==> config.mk <==
export PLATFORM = ihp-sg13g2
export DESIGN_NAME = fp16_div_sched
export DESIGN_NICKNAME = d
export VERILOG_FILES = /design/src/rtl/fp16_div_pkg.sv /design/src/rtl/fp16_mant_div.sv /design/src/rtl/fp16_div_sched.sv
export SDC_FILE = /design/constraint.sdc
export NUM_CORES = 1
export LEC_CHECK = 0
export ABC_CLOCK_PERIOD_IN_PS = 2100
export BUFFER_PORTS_ARGS = -buffer_cell sg13g2_buf_2
export CAP_MARGIN = 20
export CORE_MARGIN = 22
export CORE_UTILIZATION = 45
export CTS_BUF_LIST = sg13g2_buf_2 sg13g2_buf_4 sg13g2_buf_8
export DETAILED_ROUTE_END_ITERATION = 8
export PLACE_DENSITY = 0.79
export SLEW_MARGIN = 0
export SYNTH_ARGS = -nofsm -noshare
export SYNTH_HDL_FRONTEND = slang
export SYNTH_SLANG_ARGS = --single-unit
==> constraint.sdc <==
create_clock -name clk -period 2.1 [get_ports clk]
set_clock_uncertainty 0.15 [all_clocks]
set_input_delay 0.42 -clock clk [delete_from_list [all_inputs] [get_ports clk]]
set_output_delay 0.42 -clock clk [all_outputs]
set_load 0.005 [all_outputs]
==> src/rtl/fp16_div_pkg.sv <==
// Shared constants and types for the half-precision divide scheduler.
// Pure definitions: no logic, no latency.
// No backpressure here; consumers are fp16_div_sched and fp16_mant_div.
package fp16_div_pkg;

    localparam int EXP_W    = 5;
    localparam int MAN_W    = 10;
    localparam int BIAS     = 15;
    localparam int QUO_BITS = 12;

    // Canonical quiet NaN and the all-ones exponent used for inf/NaN.
    localparam logic [15:0]      CANON_NAN = 16'h7E00;
    localparam logic [EXP_W-1:0] EXP_INF   = 5'h1F;

    typedef enum logic [1:0] {
        IDLE = 2'd0,
        DIV  = 2'd1,
        NORM = 2'd2,
        DONE = 2'd3
    } state_t;

endpackage

==> src/rtl/fp16_mant_div.sv <==
// Restoring divider for two 11-bit mantissas {1,frac}, one quotient bit per cycle.
// Latency: start loads operands; done rises 12 edges later and stays high until the next start.
// No backpressure: the caller holds q until it has consumed it.
// Ports: clk, reset (sync, active-high), start, dividend[10:0], divisor[10:0] -> done, q[11:0]
// (q[11] is the integer bit, q[10:0] the fraction; the remainder is discarded).
module fp16_mant_div
    import fp16_div_pkg::*;
(
    input  logic                clk,
    input  logic                reset,
    input  logic                start,
    input  logic [MAN_W:0]      dividend,
    input  logic [MAN_W:0]      divisor,
    output logic                done,
    output logic [QUO_BITS-1:0] q
);

    localparam int REM_W = MAN_W + 2;
    localparam int CNT_W = $clog2(QUO_BITS);

    logic [REM_W-1:0]    rem_q, rem_d;
    logic [MAN_W:0]      dvs_q, dvs_d;
    logic [QUO_BITS-1:0] quo_q, quo_d;
    logic [CNT_W-1:0]    cnt_q, cnt_d;
    logic                run_q, run_d;
    logic                done_q, done_d;

    logic [REM_W:0]      diff;
    logic                fits;
    logic [REM_W-1:0]    rem_sel;

    always_comb begin
        rem_d   = rem_q;
        dvs_d   = dvs_q;
        quo_d   = quo_q;
        cnt_d   = cnt_q;
        run_d   = run_q;
        done_d  = done_q;
        // Trial subtraction; the borrow bit says whether the divisor fits.
        diff    = {1'b0, rem_q} - {2'b00, dvs_q};
        fits    = ~diff[REM_W];
        rem_sel = fits ? diff[REM_W-1:0] : rem_q;

        if (start) begin
            // Dividend < 2*divisor always holds for normalised mantissas,
            // so the first step yields the integer bit directly.
            rem_d  = {1'b0, dividend};
            dvs_d  = divisor;
            quo_d  = '0;
            cnt_d  = '0;
            run_d  = 1'b1;
            done_d = 1'b0;
        end else if (run_q) begin
            rem_d = rem_sel << 1;
            quo_d = {quo_q[QUO_BITS-2:0], fits};
            cnt_d = cnt_q + 1'b1;
            if (cnt_q == CNT_W'(QUO_BITS - 1)) begin
                run_d  = 1'b0;
                done_d = 1'b1;
            end
        end
    end

    always_ff @(posedge clk) begin
        if (reset) begin
            rem_q  <= '0;
            dvs_q  <= '0;
            quo_q  <= '0;
            cnt_q  <= '0;
            run_q  <= 1'b0;
            done_q <= 1'b0;
        end else begin
            rem_q  <= rem_d;
            dvs_q  <= dvs_d;
            quo_q  <= quo_d;
            cnt_q  <= cnt_d;
            run_q  <= run_d;
            done_q <= done_d;
        end
    end

    assign done = done_q;
    assign q    = quo_q;

endmodule

==> src/rtl/fp16_div_sched.sv <==
// Two-requester round-robin scheduler around one IEEE-half divider (truncating).
// Latency: res_valid rises 14 edges after accept (1 edge for special operands when enabled).
// Backpressure: one op in flight; req ready low outside IDLE, result held until res_ready.
// Ports: clk, reset (sync, active-high); req{0,1}_valid/_ready/_a/_b operand pairs;
// res_valid/res_ready/res_d/res_id/res_ovf/res_unf result; busy = not IDLE.
// Optional: FP16_DIV_SPECIAL_EN decodes zero/inf/NaN operands and bypasses the divider.
module fp16_div_sched
    import fp16_div_pkg::*;
(
    input  logic        clk,
    input  logic        reset,
    input  logic        req0_valid,
    output logic        req0_ready,
    input  logic [15:0] req0_a,
    input  logic [15:0] req0_b,
    input  logic        req1_valid,
    output logic        req1_ready,
    input  logic [15:0] req1_a,
    input  logic [15:0] req1_b,
    output logic        res_valid,
    input  logic        res_ready,
    output logic [15:0] res_d,
    output logic        res_id,
    output logic        res_ovf,
    output logic        res_unf,
    output logic        busy
);

    state_t             state_q, state_d;
    logic               last_grant_q, last_grant_d;
    logic               sign_q, sign_d;
    logic signed [6:0]  exp_q, exp_d;
    logic [15:0]        res_dat_q, res_dat_d;
    logic               res_id_q, res_id_d;
    logic               ovf_q, ovf_d;
    logic               unf_q, unf_d;

    logic               gnt0, gnt1, accept;
    logic [15:0]        op_a, op_b;
    logic               op_sign;
    logic [EXP_W-1:0]   ea, eb;
    logic signed [6:0]  exp_diff;
    logic               div_start, div_done;
    logic [QUO_BITS-1:0] quo;
    logic signed [6:0]  exp_n;
    logic [MAN_W-1:0]   man_n;
    logic               sp_hit, sp_ovf, sp_unf;
    logic [15:0]        sp_res;

    // Round robin: on contention the requester not served last wins.
    assign gnt0       = req0_valid & (~req1_valid | last_grant_q);
    assign gnt1       = req1_valid & (~req0_valid | ~last_grant_q);
    assign req0_ready = (state_q == IDLE) & ~reset & gnt0;
    assign req1_ready = (state_q == IDLE) & ~reset & gnt1;
    assign accept     = req0_ready | req1_ready;

    assign op_a     = gnt1 ? req1_a : req0_a;
    assign op_b     = gnt1 ? req1_b : req0_b;
    assign op_sign  = op_a[15] ^ op_b[15];
    assign ea       = op_a[14:10];
    assign eb       = op_b[14:10];
    assign exp_diff = $signed({2'b00, ea}) - $signed({2'b00, eb}) + $signed(7'(BIAS));

`ifdef FP16_DIV_SPECIAL_EN
    logic a_zero, b_zero, a_top, b_top, a_nan, b_nan, a_inf, b_inf;

    // Exponent field 0 is flushed to zero, so subnormals never reach the divider.
    always_comb begin
        a_zero = (ea == '0);
        b_zero = (eb == '0);
        a_top  = (ea == EXP_INF);
        b_top  = (eb == EXP_INF);
        a_nan  = a_top & (|op_a[MAN_W-1:0]);
        b_nan  = b_top & (|op_b[MAN_W-1:0]);
        a_inf  = a_top & ~(|op_a[MAN_W-1:0]);
        b_inf  = b_top & ~(|op_b[MAN_W-1:0]);
        sp_hit = a_zero | b_zero | a_top | b_top;
        sp_ovf = 1'b0;
        sp_unf = 1'b0;
        if (a_nan | b_nan | (a_zero & b_zero) | (a_inf & b_inf)) begin
            sp_res = CANON_NAN;
        end else if (b_zero | a_inf) begin
            sp_res = {op_sign, EXP_INF, {MAN_W{1'b0}}};
            sp_ovf = 1'b1;
        end else begin
            sp_res = {op_sign, {(EXP_W + MAN_W){1'b0}}};
            sp_unf = 1'b1;
        end
    end
`else
    assign sp_hit = 1'b0;
    assign sp_ovf = 1'b0;
    assign sp_unf = 1'b0;
    assign sp_res = '0;
`endif

    assign div_start = accept & ~sp_hit;

    fp16_mant_div u_mant_div (
        .clk      (clk),
        .reset    (reset),
        .start    (div_start),
        .dividend ({1'b1, op_a[MAN_W-1:0]}),
        .divisor  ({1'b1, op_b[MAN_W-1:0]}),
        .done     (div_done),
        .q        (quo)
    );

    // Quotient lies in (0.5, 2): without the integer bit, shift left one and drop the exponent.
    assign exp_n = quo[QUO_BITS-1] ? exp_q : exp_q - 7'sd1;
    assign man_n = quo[QUO_BITS-1] ? quo[MAN_W:1] : quo[MAN_W-1:0];

    always_comb begin
        state_d      = state_q;
        last_grant_d = last_grant_q;
        sign_d       = sign_q;
        exp_d        = exp_q;
        res_dat_d    = res_dat_q;
        res_id_d     = res_id_q;
        ovf_d        = ovf_q;
        unf_d        = unf_q;
        case (state_q)
            IDLE: begin
                if (accept) begin
                    last_grant_d = gnt1;
                    res_id_d     = gnt1;
                    sign_d       = op_sign;
                    exp_d        = exp_diff;
                    if (sp_hit) begin
                        res_dat_d = sp_res;
                        ovf_d     = sp_ovf;
                        unf_d     = sp_unf;
                        state_d   = DONE;
                    end else begin
                        state_d   = DIV;
                    end
                end
            end
            DIV: begin
                if (div_done) state_d = NORM;
            end
            NORM: begin
                state_d = DONE;
                ovf_d   = 1'b0;
                unf_d   = 1'b0;
                if (exp_n >= 7'sd31) begin
                    res_dat_d = {sign_q, EXP_INF, {MAN_W{1'b0}}};
                    ovf_d     = 1'b1;
                end else if (exp_n <= 7'sd0) begin
                    res_dat_d = {sign_q, {(EXP_W + MAN_W){1'b0}}};
                    unf_d     = 1'b1;
                end else begin
                    res_dat_d = {sign_q, exp_n[EXP_W-1:0], man_n};
                end
            end
            DONE: begin
                if (res_ready) state_d = IDLE;
            end
            default: state_d = IDLE;
        endcase
    end

    always_ff @(posedge clk) begin
        if (reset) begin
            state_q      <= IDLE;
            last_grant_q <= 1'b1;
            sign_q       <= 1'b0;
            exp_q        <= '0;
            res_dat_q    <= '0;
            res_id_q     <= 1'b0;
            ovf_q        <= 1'b0;
            unf_q        <= 1'b0;
        end else begin
            state_q      <= state_d;
            last_grant_q <= last_grant_d;
            sign_q       <= sign_d;
            exp_q        <= exp_d;
            res_dat_q    <= res_dat_d;
            res_id_q     <= res_id_d;
            ovf_q        <= ovf_d;
            unf_q        <= unf_d;
        end
    end

    assign res_valid = (state_q == DONE);
    assign res_d     = res_dat_q;
    assign res_id    = res_id_q;
    assign res_ovf   = ovf_q;
    assign res_unf   = unf_q;
    assign busy      = (state_q != IDLE);

endmodule

==> impl_metrics.ini, run 1 <==
[synthesis]
ys_warn_count = 1
synth_most_common_cell = dfrbpq_1
synth_top_area_share_pct = 40.2
ys.flop_type = dfrbpq_1
yosysUniqueCellTypes = 40
synth_top_area_cell = dfrbpq_1
ys_seq_elements = 71
syn_avg_cell_area_um2 = 14.3
syn-cell-area_um2 = 8650
ys_seq_area_share_pct = 40.2
netlist_instances = 603
ys_top_cells_by_area = dfrbpq_1 40%, a21oi_1 5.9%, mux2_1 5.7%
synth_common_cells = 71 x dfrbpq_1, 60 x nand2_1, 58 x nor2_1, 56 x a21oi_1, 54 x o21ai_1

[routing]
drt.antenna.violating_nets = 0
drt_pass1_iterations = 5
drc = 0
viasPerCell = 5.94
wl_metal3_um = 8340
wl_metal2_um = 9260
route.metal4.wl_um = 785
drt_iter0_markers = 322
num_vias = 4678
routedWlPerCell_um = 23.3
wl_um = 18400

[worst_setup_path]
endpoint = u_mant_div.rem_q[8]
arrival_ns = 1.83
required_ns = 2.16
reg2reg_depth = 8
r2r-start = u_mant_div.rem_q[1]
worstSetupStartpoint = u_mant_div.rem_q[1]
reg2reg_to = u_mant_div.rem_q[8]
crit_type = reg2reg
path_max_fanout = 7
endpoint_kind = flip-flop
start_kind = flip-flop
reg2reg_setup_slack_ns = 0.34

[sta]
tightest_slew_ns = 0.364
rsz0062_at_grt = no
fmax_ghz = 0.567
drv_fanout = 1
timing.final.hold_violations = 0
slew_viol_final = 0
fin_crit_sh_pct = 84.0
tns_ns = 0
slew_headroom_pct = 85.5
fin_ws_ns = 0.335
setup_viol = 0
fin_crit_ns = 1.76

[clocking]
cts_made_buffers = 17
cts_root_buf = buf_4
cts_max_path_buffers = 2
cts_resized = 0
clk_pin_slew_ns = 0.03
htreeDepth = 4
insertion_delay_ns = 0.33
post-cts-setup-buffers = 0
holdBufCountCts = 0
cts_tree = done
cts_sinks = 71

[finish]
antenna_cells = 0
layout.nets = 850
area_growth_pct = 19.6
fin_cells = 788
drive_above_1_share_pct = 16.1

[pwr]
irDropWorstVdd_v = 0.00480
fin_total_pwr_mw = 3.60
powerDensity_nw_per_um2 = 348
power_leakage_nw = 582

[floorplanning]
dieWidth_um = 183
fp.dieH_um = 183
core_area_um2 = 18800
dieArea_um2 = 33400
io_pins = 92
tap_cells = 0
rows = 36
start_util_pct = 46.0

[global_route]
grt_overflow_total = 0
grt_usage_pct = 7.61
grt_pass1_vias = 4696
antenna_found_initial = 0
grt_pass1_wl_um = 29500
grt_start_max_net_pins = 17

[worst_hold_path]
hp-class = in2reg

[run_status]
status = finished with violations
violations = max-fanout violations

[placed_design]
pre_cts_ws_ns = 0.225
hpwl_um = 14800
place_congestion = 0.595
placedCellCount = 762
portBuffers = 91

[job]
maxCapViolCount = 0
[cell families (layout without fill, tap and decap cells)]
family / after synthesis / count (layout) / synth area share (%)
multiplexers: 27 / 27 / 5.66
buffers and inverters: 69 / 184 / 6.00
other: 1 / 71 / 0.0839
flip-flops: 71 / 71 / 40.2
XOR/XNOR: 31 / 31 / 5.20
AO/OA/AOI/OAI: 142 / 142 / 16.2
AND/OR/NAND/NOR: 262 / 262 / 26.7
[stage by stage]
step	area, um^2	util (%)	hold WS, ns
after floorplan	9160	-	0.123
after global placement	9900	52.7	0.143
after detailed placement	9900	52.7	0.145
after CTS	10300	55.0	0.0619
after global routing	10300	55.0	0.0491
final	10300	55.0	0.0784
[worst max-delay path: stages, from the launching register on]
cell	delay, ns
dfrbpq_1	0.23
nand2b_1	0.13
a21oi_1	0.08
a221oi_1	0.21
o21ai_1	0.19
a21o_1	0.24
and2_2	0.15
or4_1	0.21
nand4_1	0.05
[cell usage in the layout (no fill, tap or decap), types with 3 or more instances in the layout]
| cell type | n |
|---|---|
| buf_8 | 16 |
| nor3_1 | 26 |
| nor4_1 | 5 |
| mux2_1 | 27 |
| nor2_1 | 58 |
| tiehi | 71 |
| nand2b_1 | 17 |
| nand2_1 | 60 |
| dfrbpq_1 | 71 |
| buf_2 | 93 |
| a21oi_1 | 56 |
| a22oi_1 | 12 |
| nor2b_1 | 14 |
| xnor2_1 | 17 |
| and4_1 | 5 |
| nor2b_2 | 4 |
| or2_1 | 3 |
| nand4_1 | 12 |
| xor2_1 | 14 |
| and2_1 | 18 |
| o21ai_1 | 54 |
| buf_1 | 35 |
| or3_1 | 4 |
| a21o_1 | 11 |
| a221oi_1 | 7 |
| nand3_1 | 19 |
| nand2_2 | 3 |
| and3_1 | 4 |
| inv_1 | 38 |
[power breakdown]
part	internal, mW	switching [mW]	total, mW
logic	0.274	0.369	0.643
clock network	0.587	0.380	0.967
registers	1.93	0.0595	1.99
total	2.79	0.809	3.60
[state kept, by name, indices dropped and copies added, names as in the netlist, 2 cells and up]
signal and cells:
u_mant_div.q 12, u_mant_div.cnt_q 4, exp_q 7, state_q 2, u_mant_div.dvs_q 11, u_mant_div.rem_q 12, res_d 16
[routing by layer]
metal	GRT usage (%)	up-vias	share of wire (%)
Metal2	18.8	2084	50
Metal3	12.3	163	45
Metal4	0.0542	6	4.3
Metal1	-	2425	-
Metal5	0	-	0.043
[cell type report]
type / count / area, um^2
Fill cell: 1042 / 8470
Multi-Input combinational cell: 462 / 4650
Sequential cell: 71 / 3480
Timing Repair Buffer: 128 / 1100
Tie cell: 71 / 515
Clock buffer: 17 / 392
Inverter: 30 / 165
Clock inverter: 9 / 49.0
[how the worst min path moves through the flow]
stage                       from        end  slack (ns)  cells past startpoint
after floorplan           sign_q  res_d[15]        0.12                      2
after CTS                  reset   exp_q[3]        0.06                      2
final                      reset   exp_q[3]        0.08                      2
after global placement    sign_q     sign_q        0.14                      2
after global routing       reset   exp_q[3]        0.05                      2
after detailed placement  sign_q     sign_q        0.14                      2
(Power assumes the default switching activity.)
==> run 2: changes to the inputs <==
--- a/config.mk
+++ b/config.mk
@@ -5,14 +5,15 @@
 export SDC_FILE = /design/constraint.sdc
 export NUM_CORES = 1
 export LEC_CHECK = 0
-export ABC_CLOCK_PERIOD_IN_PS = 2100
+export ABC_AREA = 1
+export ABC_CLOCK_PERIOD_IN_PS = 1800
 export BUFFER_PORTS_ARGS = -buffer_cell sg13g2_buf_2
 export CAP_MARGIN = 20
 export CORE_MARGIN = 22
 export CORE_UTILIZATION = 45
 export CTS_BUF_LIST = sg13g2_buf_2 sg13g2_buf_4 sg13g2_buf_8
 export DETAILED_ROUTE_END_ITERATION = 8
-export PLACE_DENSITY = 0.79
+export PLACE_DENSITY = 0.8
 export SLEW_MARGIN = 0
 export SYNTH_ARGS = -nofsm -noshare
 export SYNTH_HDL_FRONTEND = slang
==> constraint.sdc (replaced) <==
create_clock -name clk -period 1.8 [get_ports clk]
set_clock_uncertainty 0.15 [all_clocks]
set_input_delay 0.36 -clock clk [delete_from_list [all_inputs] [get_ports clk]]
set_output_delay 0.36 -clock clk [all_outputs]
set_load 0.005 [all_outputs]
==> impl_metrics.ini, run 2 <==
[synthesis]
syn-cell-area_um2 = 7870
yosysUniqueCellTypes = 31
syn_avg_cell_area_um2 = 14.0
ys_top_cells_by_area = dfrbpq_1 44%, a21oi_1 8.2%, nand2_1 7.6%
ys.flop_type = dfrbpq_1
synth_common_cells = 82 x nand2_1, 71 x a21oi_1, 71 x dfrbpq_1, 61 x o21ai_1, 48 x inv_1
synth_most_common_cell = nand2_1
ys_warn_count = 1
ys_seq_area_share_pct = 44.2
netlist_instances = 562
synth_top_area_share_pct = 44.2
ys_seq_elements = 71
synth_top_area_cell = dfrbpq_1

[worst_setup_path]
crit_type = reg2reg
required_ns = 1.85
start_kind = flip-flop
reg2reg_to = u_mant_div.rem_q[3]
r2r-start = u_mant_div.dvs_q[1]
arrival_ns = 1.88
reg2reg_setup_slack_ns = -0.03
reg2reg_depth = 18
endpoint_kind = flip-flop
path_max_fanout = 6

[global_route]
grt_overflow_total = 0
grt_start_max_net_pins = 17
grt_pass1_wl_um = 25600
antenna_found_initial = 0
grt_pass1_vias = 4248
grt_usage_pct = 7.09

[pwr]
pwr-share-seq_pct = 51.2
p_clk_share_pct = 24.2
power.internal_mw = 3.49
powerDensity_nw_per_um2 = 446
p_sw_mw = 1.10
power_leakage_nw = 476
p_sw_share_pct = 24.0
combPwrFrac_pct = 24.5
irDropWorstVdd_v = 0.00589

[clocking]
holdBufCountCts = 0
insertion_delay_ns = 0.33
cts_max_path_buffers = 2
cts_root_buf = buf_4
cts_tree = done
htreeDepth = 4
cts_made_buffers = 17
cts_sinks = 71
clk_pin_slew_ns = 0.03

[sta]
tns_ns = -0.0617
fin_ws_ns = -0.0271
hold-worst-slack_ns = 0.0423
fin_crit_ns = 1.83
fmax_ghz = 0.547
rsz0062_at_grt = yes
slew_viol_final = 0
setup_viol = 5
timing.final.hold_violations = 0
fin_crit_sh_pct = 102
drv_fanout = 1
tightest_slew_ns = 0.374
slew_headroom_pct = 85.1

[finish]
fin_util_pct = 60.6
drive_above_1_share_pct = 21.5
area_growth_pct = 30.6
layout_common_cells = 101 x buf_2, 74 x buf_1, 72 x nand2_1
layout.nets = 873
largest_reg_flops = 16
antenna_cells = 0
final_common_cell = buf_2
final.fill_count = 918

[run_status]
violations = max-fanout violations, negative setup slack
status = finished with violations

[routing]
wl_um = 16500
wl_metal3_um = 6670
drt.antenna.violating_nets = 0
wl_metal2_um = 9030
drt_pass1_iterations = 5
routedWlPerCell_um = 20.3
drc = 0
drt_iter0_markers = 295
viasPerCell = 5.36
route.metal4.wl_um = 767
num_vias = 4351

[worst_hold_path]
min_to = state_q[0]
hp-class = in2reg
hold_depth = 2
hold_start = res_ready

[floorplanning]
rows = 34
dieWidth_um = 176
io_pins = 92
start_util_pct = 46.4
dieArea_um2 = 31100
tap_cells = 0
fp.dieH_um = 176
core_area_um2 = 17000

[placed_design]
portBuffers = 91
place_congestion = 0.554
hpwl_um = 13100

[job]
maxCapViolCount = 0
-- run 2: cell count changes after synthesis, moves of 8 or more --
| cell | delta |
|---|---|
| nand4_1 | -11 |
| nor3_1 | -19 |
| mux2_1 | -16 |
| and2_1 | -15 |
| buf_2 | -8 |
| nand2b_1 | +11 |
| a21o_1 | -10 |
| nor2_1 | -17 |
| a21oi_1 | +15 |
| inv_1 | +19 |
| nand2_1 | +22 |
-- run 2: power by group through the flow --
stage / Clock [mW] / Sequential, mW / Combinational [mW]
final: 1.11 / 2.35 / 1.13
after global routing: 1.20 / 2.36 / 1.24
after CTS: 1.14 / 2.35 / 0.971
after detailed placement: 0 / 2.37 / 0.939
after global placement: 0 / 2.36 / 0.901
after floorplan: 0 / 2.34 / 0.694
-- run 2: how the worst max path moves through the flow --
| stage | endpoint | from | cells after the start | slack [ns] |
|---|---|---|---|---|
| 6_report | u_mant_div.rem_q[3] | u_mant_div.dvs_q[1] | 18 | -0.03 |
| 5_1_grt | u_mant_div.rem_q[3] | u_mant_div.dvs_q[1] | 18 | -0.16 |
| 4_1_cts | u_mant_div.rem_q[6] | u_mant_div.dvs_q[1] | 18 | -0.0004 |
| 3_5_place_dp | exp_q[5] | req0_valid | 17 | -0.16 |
| 3_3_place_gp | exp_q[6] | req0_valid | 16 | -0.03 |
| 2_1_floorplan | exp_q[5] | req0_valid | 13 | 0.05 |
-- run 2: cell type report --
type,count,area [um^2],area share [%]
Clock inverter,9,49.0,0.476
Clock buffer,17,392,3.81
Inverter,52,308,3.00
Multi-Input combinational cell,408,3910,38.0
Timing Repair Buffer,183,1620,15.8
Sequential cell,71,3490,33.9
Tie cell,71,515,5.01
-- run 2: critical path, cell delays in order (launching register included) --
cell and delay [ns]:
dfrbpq_2 0.20, inv_4 0.03, nor2_2 0.03, o21ai_1 0.14, nand2_2 0.08, nand2_2 0.04
nand3_1 0.13, nand2_2 0.06, nand3_1 0.11, nand2_2 0.06, nand3_1 0.11, nand2_2 0.06
nand3_1 0.08, nand2_2 0.07, buf_8 0.09, buf_1 0.07, a21oi_1 0.06, o21ai_1 0.05
a21oi_1 0.07
-- run 2: layer usage --
layer	vias to the layer above	share of wire (%)	GRT usage [%]
Metal1	2327	-	-
Metal2	1904	55	18.6
Metal3	120	40	10.5
Metal4	0	4.7	0.234
Metal5	-	0	0
-- run 2: cell families after synthesis --
group | after synthesis | synth area share [%]
xor+xnor | 27 | 4.98
buf+inv | 82 | 7.26
flops | 71 | 44.2
simple gates | 219 | 22.9
mux | 11 | 2.54
compound gates | 151 | 18.0
other cells | 1 | 0.0922
-- run 2: metrics by stage --
step	cell area, um^2	total power, mW	instances	setup WS [ns]
3_5_place_dp	9530	3.31	763	-0.162
2_1_floorplan	8380	3.04	632	0.0500
4_1_cts	10000	4.46	795	-0.000389
3_3_place_gp	9530	3.26	763	-0.0271
5_1_grt	10300	4.80	811	-0.160
6_report	10300	4.59	811	-0.0271
-- run 2: timing repair --
item,in CTS,in global routing
gates cloned,0,0
pin swaps,1,12
setup endpoints to repair,6,29
resized for setup,3,31
setup buffers,6,16
==> run 3: changes to the inputs <==
--- a/config.mk
+++ b/config.mk
@@ -13,6 +13,7 @@
 export CORE_UTILIZATION = 45
 export CTS_BUF_LIST = sg13g2_buf_2 sg13g2_buf_4 sg13g2_buf_8
 export DETAILED_ROUTE_END_ITERATION = 8
+export HOLD_SLACK_MARGIN = 0.1
 export PLACE_DENSITY = 0.8
 export SLEW_MARGIN = 0
 export SYNTH_ARGS = -nofsm -noshare
==> impl_metrics.ini, run 3 (synthesized netlist as in run 2, its figures left out) <==
[worst_setup_path]
path_max_fanout = 6
required_ns = 1.85
reg2reg_setup_slack_ns = -0.03
reg2reg_to = u_mant_div.rem_q[3]
reg2reg_depth = 18
start_kind = flip-flop
endpoint = u_mant_div.rem_q[3]
arrival_ns = 1.89
r2r-start = u_mant_div.dvs_q[1]
worstSetupStartpoint = u_mant_div.dvs_q[1]
crit_type = reg2reg
endpoint_kind = flip-flop

[finish]
final.fill_count = 894
area_growth_pct = 32.9
final_common_cell = buf_2
fin_util_pct = 61.7
drive_above_1_share_pct = 21.2
largest_reg_flops = 16
final_area_um2 = 10500
antenna_cells = 0
layout_common_cells = 101 x buf_2, 74 x buf_1, 72 x nand2_1
layout.nets = 884
fin_cells = 822

[clocking]
cts_tree = done
cts_sinks = 71
insertion_delay_ns = 0.33
cts_root_buf = buf_4
cts_made_buffers = 17
htreeDepth = 4
cts_max_path_buffers = 2
clk_pin_slew_ns = 0.03

[routing]
drt.antenna.violating_nets = 0
num_vias = 4388
wl_um = 16600
viasPerCell = 5.34
routedWlPerCell_um = 20.2
drt_iter0_markers = 283
drt_pass1_iterations = 4
drc = 0

[global_route]
grt_pass1_wl_um = 26000
grt_usage_pct = 7.19
antenna_found_initial = 0
grt_pass1_vias = 4292
grt_start_max_net_pins = 17
grt_overflow_total = 0

[run_status]
status = finished with violations
violations = max-fanout violations, negative setup slack

[placed_design]
portBuffers = 91
placedCellCount = 763
pre_cts_ws_ns = -0.162
hpwl_um = 13100
post_dp_cell_area_um2 = 9530
place_congestion = 0.554

[sta]
tns_ns = -0.0819
fmax_ghz = 0.546
tightest_slew_ns = 0.375
timing.final.hold_violations = 0
setup_viol = 7
drv_fanout = 1
fin_ws_ns = -0.0311
hold-worst-slack_ns = 0.120
rsz0062_at_grt = yes
slew_viol_final = 0
slew_headroom_pct = 85.1
fin_crit_sh_pct = 102
fin_crit_ns = 1.83

[floorplanning]
fp.dieH_um = 176
start_util_pct = 46.4
dieWidth_um = 176
rows = 34
core_area_um2 = 17000
io_pins = 92
dieArea_um2 = 31100
tap_cells = 0

[pwr]
fin_total_pwr_mw = 4.60
irDropWorstVdd_v = 0.00608
powerDensity_nw_per_um2 = 440
power_leakage_nw = 471

[worst_hold_path]
hp-class = in2reg

[job]
maxCapViolCount = 0
## run 3: metal layers
| metal | global-route usage (%) | up-vias | wire length, um |
|---|---|---|---|
| Metal2 | 19.0 | 1911 | 9190 |
| Metal4 | 0.234 | 0 | 808 |
| Metal5 | 0 | - | 0 |
| Metal3 | 10.6 | 126 | 6630 |
| Metal1 | - | 2351 | - |
## run 3: cell type report
class / instances / area, um^2 / share of cell area, %
clock buffer: 17 / 392 / 3.75
clock inverter: 9 / 49.0 / 0.468
inverter: 52 / 308 / 2.95
multi-input combinational: 408 / 3910 / 37.4
sequential: 71 / 3490 / 33.3
tie: 71 / 515 / 4.93
timing repair buffer: 194 / 1800 / 17.2
## run 3: worst max-delay path: stages, from the launching register on
cell and delay [ns]:
dfrbpq_2 0.20, inv_4 0.03, nor2_2 0.03, o21ai_1 0.14, nand2_2 0.08, nand2_2 0.05, nand3_1 0.12, nand2_2 0.06
nand3_1 0.11, nand2_2 0.06, nand3_1 0.11, nand2_2 0.06, nand3_1 0.08, nand2_2 0.07, buf_8 0.09, buf_1 0.07
a21oi_1 0.06, o21ai_1 0.05, a21oi_1 0.07
## run 3: report_power, final
group / internal (mW) / switching, mW / total (mW)
clock: 0.684 / 0.428 / 1.11
sequential: 2.28 / 0.0698 / 2.35
combinational: 0.534 / 0.605 / 1.14
## run 3: worst min path at each step
stage / cells past startpoint / startpoint / slack (ns) / endpoint
detailed placement: 2 / u_mant_div.done / 0.14 / u_mant_div.done
global route: 3 / req0_a[0] / 0.11 / u_mant_div.rem_q[0]
CTS: 3 / req0_a[0] / 0.11 / u_mant_div.rem_q[0]
finish: 3 / req0_a[0] / 0.12 / u_mant_div.rem_q[0]
global placement: 2 / res_ovf / 0.13 / res_ovf
floorplan: 2 / u_mant_div.done / 0.12 / u_mant_div.done
## run 3: timing repair
| action | 4_1_cts | 5_1_grt |
|---|---|---|
| hold buffers | 11 | 0 |
| endpoints found under the hold margin | 11 | 0 |
| setup buffers | 6 | 16 |
| pin swaps | 1 | 12 |
| endpoints found under the setup margin | 6 | 29 |
| gates cloned | 0 | 0 |
| resized for setup | 3 | 31 |
